[config.mk]
export PLATFORM = ihp-sg13g2
export DESIGN_NAME = axi_4lite_master_arbiter
export DESIGN_NICKNAME = d
export VERILOG_FILES = /design/src/rtl/axi4lite_pkg.sv /design/src/rtl/rr_arbiter_2.sv /design/src/rtl/axi_4lite_master_arbiter.sv
export SDC_FILE = /design/constraint.sdc
export NUM_CORES = 1
export LEC_CHECK = 0
export CAP_MARGIN = 20
export CORE_UTILIZATION = 50
export DETAILED_ROUTE_END_ITERATION = 7
export DONT_BUFFER_PORTS = 1
export PLACE_DENSITY_LB_ADDON = 0.05
export SLEW_MARGIN = 20
export SYNTH_ARGS = -nofsm -noshare
export SYNTH_HDL_FRONTEND = slang
export SYNTH_SLANG_ARGS = --single-unit
[constraint.sdc]
create_clock -name AXI_aclk -period 1.43 [get_ports AXI_aclk]
set_clock_uncertainty 0.05 [all_clocks]
set_input_delay 0.286 -clock AXI_aclk [delete_from_list [all_inputs] [get_ports AXI_aclk]]
set_output_delay 0.286 -clock AXI_aclk [all_outputs]
set_load 0.01 [all_outputs]
[src/rtl/axi4lite_pkg.sv]
// Shared types and constants for the two-client AXI4-Lite master arbiter.
package axi4lite_pkg;

  localparam int AXI_DATA_W = 32;
  localparam int AXI_ADDR_W = 4;

  localparam logic [1:0] RESP_OKAY   = 2'b00;
  localparam logic [1:0] RESP_SLVERR = 2'b10;
  localparam logic [1:0] RESP_DECERR = 2'b11;

  typedef enum logic [2:0] {
    ST_IDLE,
    ST_WR_REQ,
    ST_WR_RESP,
    ST_RD_REQ,
    ST_RD_RESP,
    ST_DONE
  } state_e;

endpackage

[src/rtl/rr_arbiter_2.sv]
// Two-way round-robin arbiter: a lone requester always wins, on a tie the
// client that was not granted last time wins. The history bit lives in the top.
module rr_arbiter_2 (
  input  logic [1:0] req,
  input  logic       enable,
  input  logic       last_grant,
  output logic [1:0] grant
);

  // One-hot grant, or zero when disabled or nobody is asking
  always_comb begin
    grant = 2'b00;
    if (enable) begin
      if (req[0] && (!req[1] || last_grant)) begin
        grant[0] = 1'b1;
      end else if (req[1]) begin
        grant[1] = 1'b1;
      end
    end
  end

endmodule

[src/rtl/axi_4lite_master_arbiter.sv]
// Shares one AXI4-Lite master port between two request/done clients, running
// a single transaction at a time and handing results back to the winner.
module axi_4lite_master_arbiter
  import axi4lite_pkg::*;
#(
  parameter int AXI_Dwidth    = AXI_DATA_W,
  parameter int AXI_Addrwidth = AXI_ADDR_W
) (
  input  logic                      AXI_aclk,
  input  logic                      AXI_aresetn,

  input  logic                      C0_req,
  input  logic                      C0_we,
  input  logic [AXI_Addrwidth-1:0]  C0_addr,
  input  logic [AXI_Dwidth-1:0]     C0_wdata,
  input  logic [AXI_Dwidth/8-1:0]   C0_wstrb,
  output logic                      C0_done,
  output logic [AXI_Dwidth-1:0]     C0_rdata,
  output logic [1:0]                C0_resp,

  input  logic                      C1_req,
  input  logic                      C1_we,
  input  logic [AXI_Addrwidth-1:0]  C1_addr,
  input  logic [AXI_Dwidth-1:0]     C1_wdata,
  input  logic [AXI_Dwidth/8-1:0]   C1_wstrb,
  output logic                      C1_done,
  output logic [AXI_Dwidth-1:0]     C1_rdata,
  output logic [1:0]                C1_resp,

  output logic                      busy,

  output logic [AXI_Addrwidth-1:0]  M_AXI_awaddr,
  output logic                      M_AXI_awvalid,
  input  logic                      M_AXI_awready,
  output logic [AXI_Dwidth-1:0]     M_AXI_wdata,
  output logic [AXI_Dwidth/8-1:0]   M_AXI_wstrb,
  output logic                      M_AXI_wvalid,
  input  logic                      M_AXI_wready,
  input  logic [1:0]                M_AXI_bresp,
  input  logic                      M_AXI_bvalid,
  output logic                      M_AXI_bready,
  output logic [AXI_Addrwidth-1:0]  M_AXI_areadaddr,
  output logic [2:0]                M_AXI_arprotect,
  output logic                      M_AXI_arvalid,
  input  logic                      M_AXI_arready,
  input  logic [AXI_Dwidth-1:0]     M_AXI_rdata,
  input  logic [1:0]                M_AXI_rresp,
  input  logic                      M_AXI_rvalid,
  output logic                      M_AXI_rready
);

  state_e                    state_q;
  logic                      lastGrant_q;
  logic                      owner_q;
  logic [AXI_Addrwidth-1:0]  addr_q;
  logic [AXI_Dwidth-1:0]     wdata_q;
  logic [AXI_Dwidth/8-1:0]   wstrb_q;
  logic                      awvalid_q;
  logic                      wvalid_q;
  logic                      bready_q;
  logic                      arvalid_q;
  logic                      rready_q;
  logic [1:0]                done_q;
  logic [AXI_Dwidth-1:0]     c0Rdata_q;
  logic [AXI_Dwidth-1:0]     c1Rdata_q;
  logic [1:0]                c0Resp_q;
  logic [1:0]                c1Resp_q;

  logic [1:0]                grant;
  logic                      selWe;
  logic [AXI_Addrwidth-1:0]  selAddr;
  logic [AXI_Dwidth-1:0]     selWdata;
  logic [AXI_Dwidth/8-1:0]   selWstrb;
  logic                      awDone;
  logic                      wDone;

  rr_arbiter_2 u_arb (
    .req        ({C1_req, C0_req}),
    .enable     (state_q == ST_IDLE),
    .last_grant (lastGrant_q),
    .grant      (grant)
  );

  assign selWe    = grant[1] ? C1_we    : C0_we;
  assign selAddr  = grant[1] ? C1_addr  : C0_addr;
  assign selWdata = grant[1] ? C1_wdata : C0_wdata;
  assign selWstrb = grant[1] ? C1_wstrb : C0_wstrb;

  // A write channel counts as finished once its valid is already down or is being accepted now
  assign awDone = !awvalid_q || M_AXI_awready;
  assign wDone  = !wvalid_q  || M_AXI_wready;

  // Transaction sequencer: grant, AXI handshakes, result capture and done pulse
  always_ff @(posedge AXI_aclk or negedge AXI_aresetn) begin
    if (!AXI_aresetn) begin
      state_q     <= ST_IDLE;
      lastGrant_q <= 1'b1;
      owner_q     <= 1'b0;
      addr_q      <= '0;
      wdata_q     <= '0;
      wstrb_q     <= '0;
      awvalid_q   <= 1'b0;
      wvalid_q    <= 1'b0;
      bready_q    <= 1'b0;
      arvalid_q   <= 1'b0;
      rready_q    <= 1'b0;
      done_q      <= 2'b00;
      c0Rdata_q   <= '0;
      c1Rdata_q   <= '0;
      c0Resp_q    <= RESP_OKAY;
      c1Resp_q    <= RESP_OKAY;
    end else begin
      case (state_q)
        ST_IDLE: begin
          if (|grant) begin
            owner_q     <= grant[1];
            lastGrant_q <= grant[1];
            addr_q      <= selAddr;
            wdata_q     <= selWdata;
            wstrb_q     <= selWstrb;
            if (selWe) begin
              awvalid_q <= 1'b1;
              wvalid_q  <= 1'b1;
              state_q   <= ST_WR_REQ;
            end else begin
              arvalid_q <= 1'b1;
              state_q   <= ST_RD_REQ;
            end
          end
        end
        ST_WR_REQ: begin
          if (M_AXI_awready) awvalid_q <= 1'b0;
          if (M_AXI_wready)  wvalid_q  <= 1'b0;
          if (awDone && wDone) begin
            bready_q <= 1'b1;
            state_q  <= ST_WR_RESP;
          end
        end
        ST_WR_RESP: begin
          if (M_AXI_bvalid) begin
            bready_q        <= 1'b0;
            done_q[owner_q] <= 1'b1;
            if (owner_q) c1Resp_q <= M_AXI_bresp;
            else         c0Resp_q <= M_AXI_bresp;
            state_q         <= ST_DONE;
          end
        end
        ST_RD_REQ: begin
          if (M_AXI_arready) begin
            arvalid_q <= 1'b0;
            rready_q  <= 1'b1;
            state_q   <= ST_RD_RESP;
          end
        end
        ST_RD_RESP: begin
          if (M_AXI_rvalid) begin
            rready_q        <= 1'b0;
            done_q[owner_q] <= 1'b1;
            if (owner_q) begin
              c1Rdata_q <= M_AXI_rdata;
              c1Resp_q  <= M_AXI_rresp;
            end else begin
              c0Rdata_q <= M_AXI_rdata;
              c0Resp_q  <= M_AXI_rresp;
            end
            state_q         <= ST_DONE;
          end
        end
        ST_DONE: begin
          done_q  <= 2'b00;
          state_q <= ST_IDLE;
        end
        default: begin
          state_q <= ST_IDLE;
        end
      endcase
    end
  end

  assign busy            = (state_q != ST_IDLE);
  assign C0_done         = done_q[0];
  assign C1_done         = done_q[1];
  assign C0_rdata        = c0Rdata_q;
  assign C1_rdata        = c1Rdata_q;
  assign C0_resp         = c0Resp_q;
  assign C1_resp         = c1Resp_q;
  assign M_AXI_awaddr    = addr_q;
  assign M_AXI_areadaddr = addr_q;
  assign M_AXI_wdata     = wdata_q;
  assign M_AXI_wstrb     = wstrb_q;
  assign M_AXI_awvalid   = awvalid_q;
  assign M_AXI_wvalid    = wvalid_q;
  assign M_AXI_bready    = bready_q;
  assign M_AXI_arvalid   = arvalid_q;
  assign M_AXI_rready    = rready_q;
  assign M_AXI_arprotect = 3'b000;

endmodule

==> Word level (Yosys, flattened, before mapping) <==
Index checks and enable logic that the tools add are counted.
{ "op_classes": {"order_cmp": 2, "n_eq_ne": 18, "n_mux": 46, "bitwise": 2, "reduce_logical": 30} }
{ "op_table": {"columns": ["operator", "count"], "rows": [
  ["32-bit 2-to-1 mux", 1],
  ["2-bit != test, second input constant", 13],
  ["2-bit 2-to-1 mux", 12],
  ["1-bit 2-to-1 mux", 16],
  ["3-bit 2-to-1 mux", 5],
  ["3-bit case mux with 5 select lines", 1],
  ["3-bit AND reduction", 5],
  ["5-bit AND reduction", 3],
  ["4-bit AND reduction", 3],
  ["1-bit case mux with 2 select lines", 5],
  ["2-bit nonzero test", 5],
  ["4-bit 2-to-1 mux", 2],
  ["2-bit case mux with 2 select lines", 2],
  ["3-bit by 2-bit == test with 1-bit output, second input constant", 2],
  ["3-bit == test, second input constant", 2],
  ["2-bit case mux with 3 select lines", 1],
  ["3-bit nonzero test", 2],
  ["3-bit by 1-bit == test with 1-bit output, second input constant", 1],
  ["1-bit logical AND", 3],
  ["1-bit logical NOT", 3],
  ["3-bit logical NOT", 1],
  ["1-bit logical OR", 3],
  ["1-bit by 2-bit < comparator with 1-bit output, second input constant", 1],
  ["2-bit OR", 1],
  ["other kinds (5)", 5]
]} }
{ "totals": {"register_bits": 120, "inputBits": 127, "out_inout_bits": 123, "wordCells": 114} }

==> Longest topological paths before layout <==
{ "logic_depth": {"ltp_word": 9, "ltp_mapped": 7, "ltp_nobuf": 5} }

==> Cells and area by module <==
Synthesis repeated with hierarchy kept, for this count alone.
{ "unflattened": {"hier_cells": 464, "hier_area_um2": 9728.7} }
{ "by_module_without_submodules": {"columns": ["module", "n_inst", "cells_each", "area_each_um2", "seq_area_each_um2"], "rows": [
  ["axi_4lite_master_arbiter", 1, 459, 9672.5, 5878.7],
  ["rr_arbiter_2", 1, 5, 56.2, 0.0]
]} }

==> Worst setup path before layout <==
Ideal clock, no wire load.
{ "synth_timing": {"path_type": "reg-to-reg", "from": "register state_q[2]", "to": "register c0Rdata_q[10] (netlist: C0_rdata[10])", "setup_time_ps": 122, "arrival_ps": 1038, "required_time_ps": 1258, "path_slack_ps": 220, "path_stages_with_launch": 7, "path_buffers": 1, "period_less_slack_ps": 1210, "cell_sequence": "dfrbpq_1 nor2b_2 nor2b_2 nand2_2 nor2_2 buf_8 mux2_1"} }
{ "synth_via": {"elab_chain_cells": 2} }
{ "synth_lines": {"columns": ["element", "line_no", "rtl"], "rows": [
  ["start, declared", "axi_4lite_master_arbiter.sv:52", "state_e state_q;"],
  ["start signal, assigned", "axi_4lite_master_arbiter.sv:96", "state_q <= ST_IDLE;"],
  ["start signal, assigned", "axi_4lite_master_arbiter.sv:124", "state_q <= ST_WR_REQ;"],
  ["start signal, assigned", "axi_4lite_master_arbiter.sv:127", "state_q <= ST_RD_REQ;"],
  ["3-bit == test", "axi_4lite_master_arbiter.sv:113", "case (state_q)"],
  ["3-bit AND reduction (no line)", null, null],
  ["end signal, assigned", "axi_4lite_master_arbiter.sv:163", "c0Rdata_q <= M_AXI_rdata;"],
  ["end, declared", "axi_4lite_master_arbiter.sv:64", "logic [AXI_Dwidth-1:0] c0Rdata_q;"]
]} }
Every way passes these cells.
A chain may end at the register's enable or synchronous reset.

==> results.cfg <==
[worst_hold_path]
worstHoldEndpoint = C0_resp[0]
min_delay_path_depth = 2
hp-class = in2reg
holdCritStartpoint = M_AXI_rresp[0]

[global_route]
first_global_vias = 3900
grt_use_total = 0.0990
antenna_found_initial = 0
grt_pass1_wl_um = 31300
grt-ovfl-total = 0
grt_max_degree = 32

[finish]
antenna_cells = 0
seqCellArea_um2 = 5880
finish.utilization = 0.689
multi_input_area_um2 = 2860
final_cells = 622
layout_common_cells = dlygate4sd3_1 (127), dfrbpq_1 (120), nand2_1 (86), mux2_1 (68), buf_1 (49)
fin_nets = 743
drive_gt1_frac = 0.114
areaGrowthSynthToFinish_pct = 34.4
final_area_um2 = 12300
n_fill_cell = 711
final_common_cell = dlygate4sd3_1

[yosys]
synth_cell_types = 27
synth-seq-area-share = 0.643
synthFlopType = dfrbpq_1
ys_ff_latch = 120
syn_area_per_cell_um2 = 22.5
yosys_warnings = 1
syn_inst = 406
netlist_area_um2 = 9150

[die]
core-area_um2 = 17800
die_w_um = 170
start_util = 0.513
io_pins = 250
die_area_um2 = 29000
taps = 0
fp-row-count = 35
fp.dieH_um = 170

[pwr]
clkPwrFrac = 0.213
peakVddDrop_v = 0.0155
comb_power_share = 0.170
p_int_mw = 9.59
p_switching_mw = 3.13
swShare = 0.246
p_per_area_nw_per_um2 = 1030
p_leak_nw = 472
seqPwrFrac = 0.617

[status]
status = finished with violations
failed_checks = max-fanout violations

[clock_network]
clockRootBuffer = buf_4
clock_path_buffers = 3
cts_setup_buffers = 0
insertion_delay_ns = 0.42
cts_tree = built
numCtsBuffers = 49
clk_pin_slew_ns = 0.04
cts_htree_levels = 5
clkSinkCount = 120

[placement]
dpl-instance-area_um2 = 9180
place_inst = 421
gp_congestion = 0.608
hpwlAfterDp_um = 14400
port_buffers = 0

[routing]
route.vias.total = 4015
wl_metal4_um = 912
metal2Wirelength_um = 12400
first_pass_iters = 4
wl_metal3_um = 10600
ant_nets = 0
wl_per_cell_um = 38.4
top_layer = Metal4
via_per_inst = 6.45
totalWireLength_um = 23900
drt_iter0_drc = 286
drc = 0

[timing]
min_period_ns = 1.35
fmax_mhz = 743
slew_viol_final = 0
drv_fanout = 1
relSlewSlack = 0.892
setup_viol = 0
setup_tns_ns = 0
period_share = 0.941
worst_pin_slew_ns = 0.272
finalHoldViolations = 0

[critical_path]
end_kind = async pin
reg2reg_depth = 7
crit_type = in2async
cp_max_fo = 8
crit_arrival_ns = 1.57
reg2reg_from = state_q[0]
startpoint_type = input port
worst-endpoint-required_ns = 1.65
r2r_slack_ns = 0.12
reg2reg_to = M_AXI_wdata[21]

[flow_run]
drv_cap = 0
==> per-stage QoR <==
stage	setup slack [ns]	total power, mW	hold slack [ns]
3_3_place_gp	0.108	9.63	0.259
2_1_floorplan	0.220	8.97	0.238
3_5_place_dp	0.117	9.65	0.261
6_report	0.0839	12.7	0.0530
5_1_grt	-0.00683	13.3	0.0295
4_1_cts	0.0113	12.6	-0.0593
==> what timing repair did <==
| action | 4_1_cts | 5_1_grt |
|---|---|---|
| endpoints found under the setup margin | 0 | 27 |
| hold buffers | 101 | 26 |
| endpoints found under the hold margin | 130 | 26 |
| resized for setup | 0 | 4 |
==> routing by layer <==
| metal | global-route usage | vias to the layer above |
|---|---|---|
| Metal5 | 0 | - |
| Metal4 | 0.00204 | 0 |
| Metal3 | 0.162 | 156 |
| Metal2 | 0.240 | 1929 |
| Metal1 | - | 1930 |
==> cells by family after synthesis <==
kind of cell	share of synthesized area
compound gates	0.0681
mux	0.144
simple gates	0.0992
other cells	0.000794
flops	0.643
buf+inv	0.0454
==> sequential cells by signal, indices dropped and copies added (netlist names), 2 cells and up <==
| name | cells |
|---|---|
| C0_rdata | 32 |
| C1_rdata | 32 |
| M_AXI_wdata | 32 |
| M_AXI_areadaddr | 4 |
| M_AXI_wstrb | 4 |
| state_q | 3 |
| C0_resp | 2 |
| C1_resp | 2 |
| done_q | 2 |
==> cells in the mapped netlist (all sizes together) (2+ instances only) <==
master	n	share of area
dfrbpq	120	0.64
nand2	87	0.069
mux2	72	0.14
a22oi	45	0.053
buf	31	0.041
a21oi	9	0.0089
inv	8	0.0048
nor2	8	0.0067
nor2b	4	0.0048
and2	3	0.0030
nand3	3	0.0030
o21ai	3	0.0030
a21o	2	0.0028
and3	2	0.0028
nand2b	2	0.0020
nand3b	2	0.0028
nor3	2	0.0020
==> power by group through the flow <==
stage	clock [mW]	combinational [mW]	sequential, mW
after floorplan	0	1.51	7.45
final	2.71	2.16	7.85
after global placement	0	1.71	7.93
after detailed placement	0	1.77	7.88
after CTS	2.71	1.99	7.87
after global routing	2.91	2.36	8.00
==> worst max-delay path: stages <==
cell,delay [ns]
dlygate4sd3_1,0.37
buf_1,0.24
buf_2,0.23
buf_1,0.23
buf_2,0.21
==> how the worst max path moves through the flow <==
stage / slack, ns / endpoint / cells past startpoint / from
3_3_place_gp: 0.11 / M_AXI_wdata[8] / 7 / state_q[0]
3_5_place_dp: 0.12 / C0_resp[0] / 5 / state_q[1]
6_report: 0.08 / M_AXI_awvalid / 5 / AXI_aresetn
5_1_grt: -0.007 / lastGrant_q / 5 / AXI_aresetn
4_1_cts: 0.01 / busy / 3 / state_q[0]
2_1_floorplan: 0.22 / C0_rdata[10] / 6 / state_q[2]
==> layout make-up <==
cell class,instances,area share
clock inverters,8,0.00354
inverters,8,0.00354
tie cells,3,0.00177
repair buffers,188,0.211
flip-flops and latches,120,0.478
clock buffers,49,0.0697
multi-input cells,246,0.232
Power figures use the tool's default switching activity.
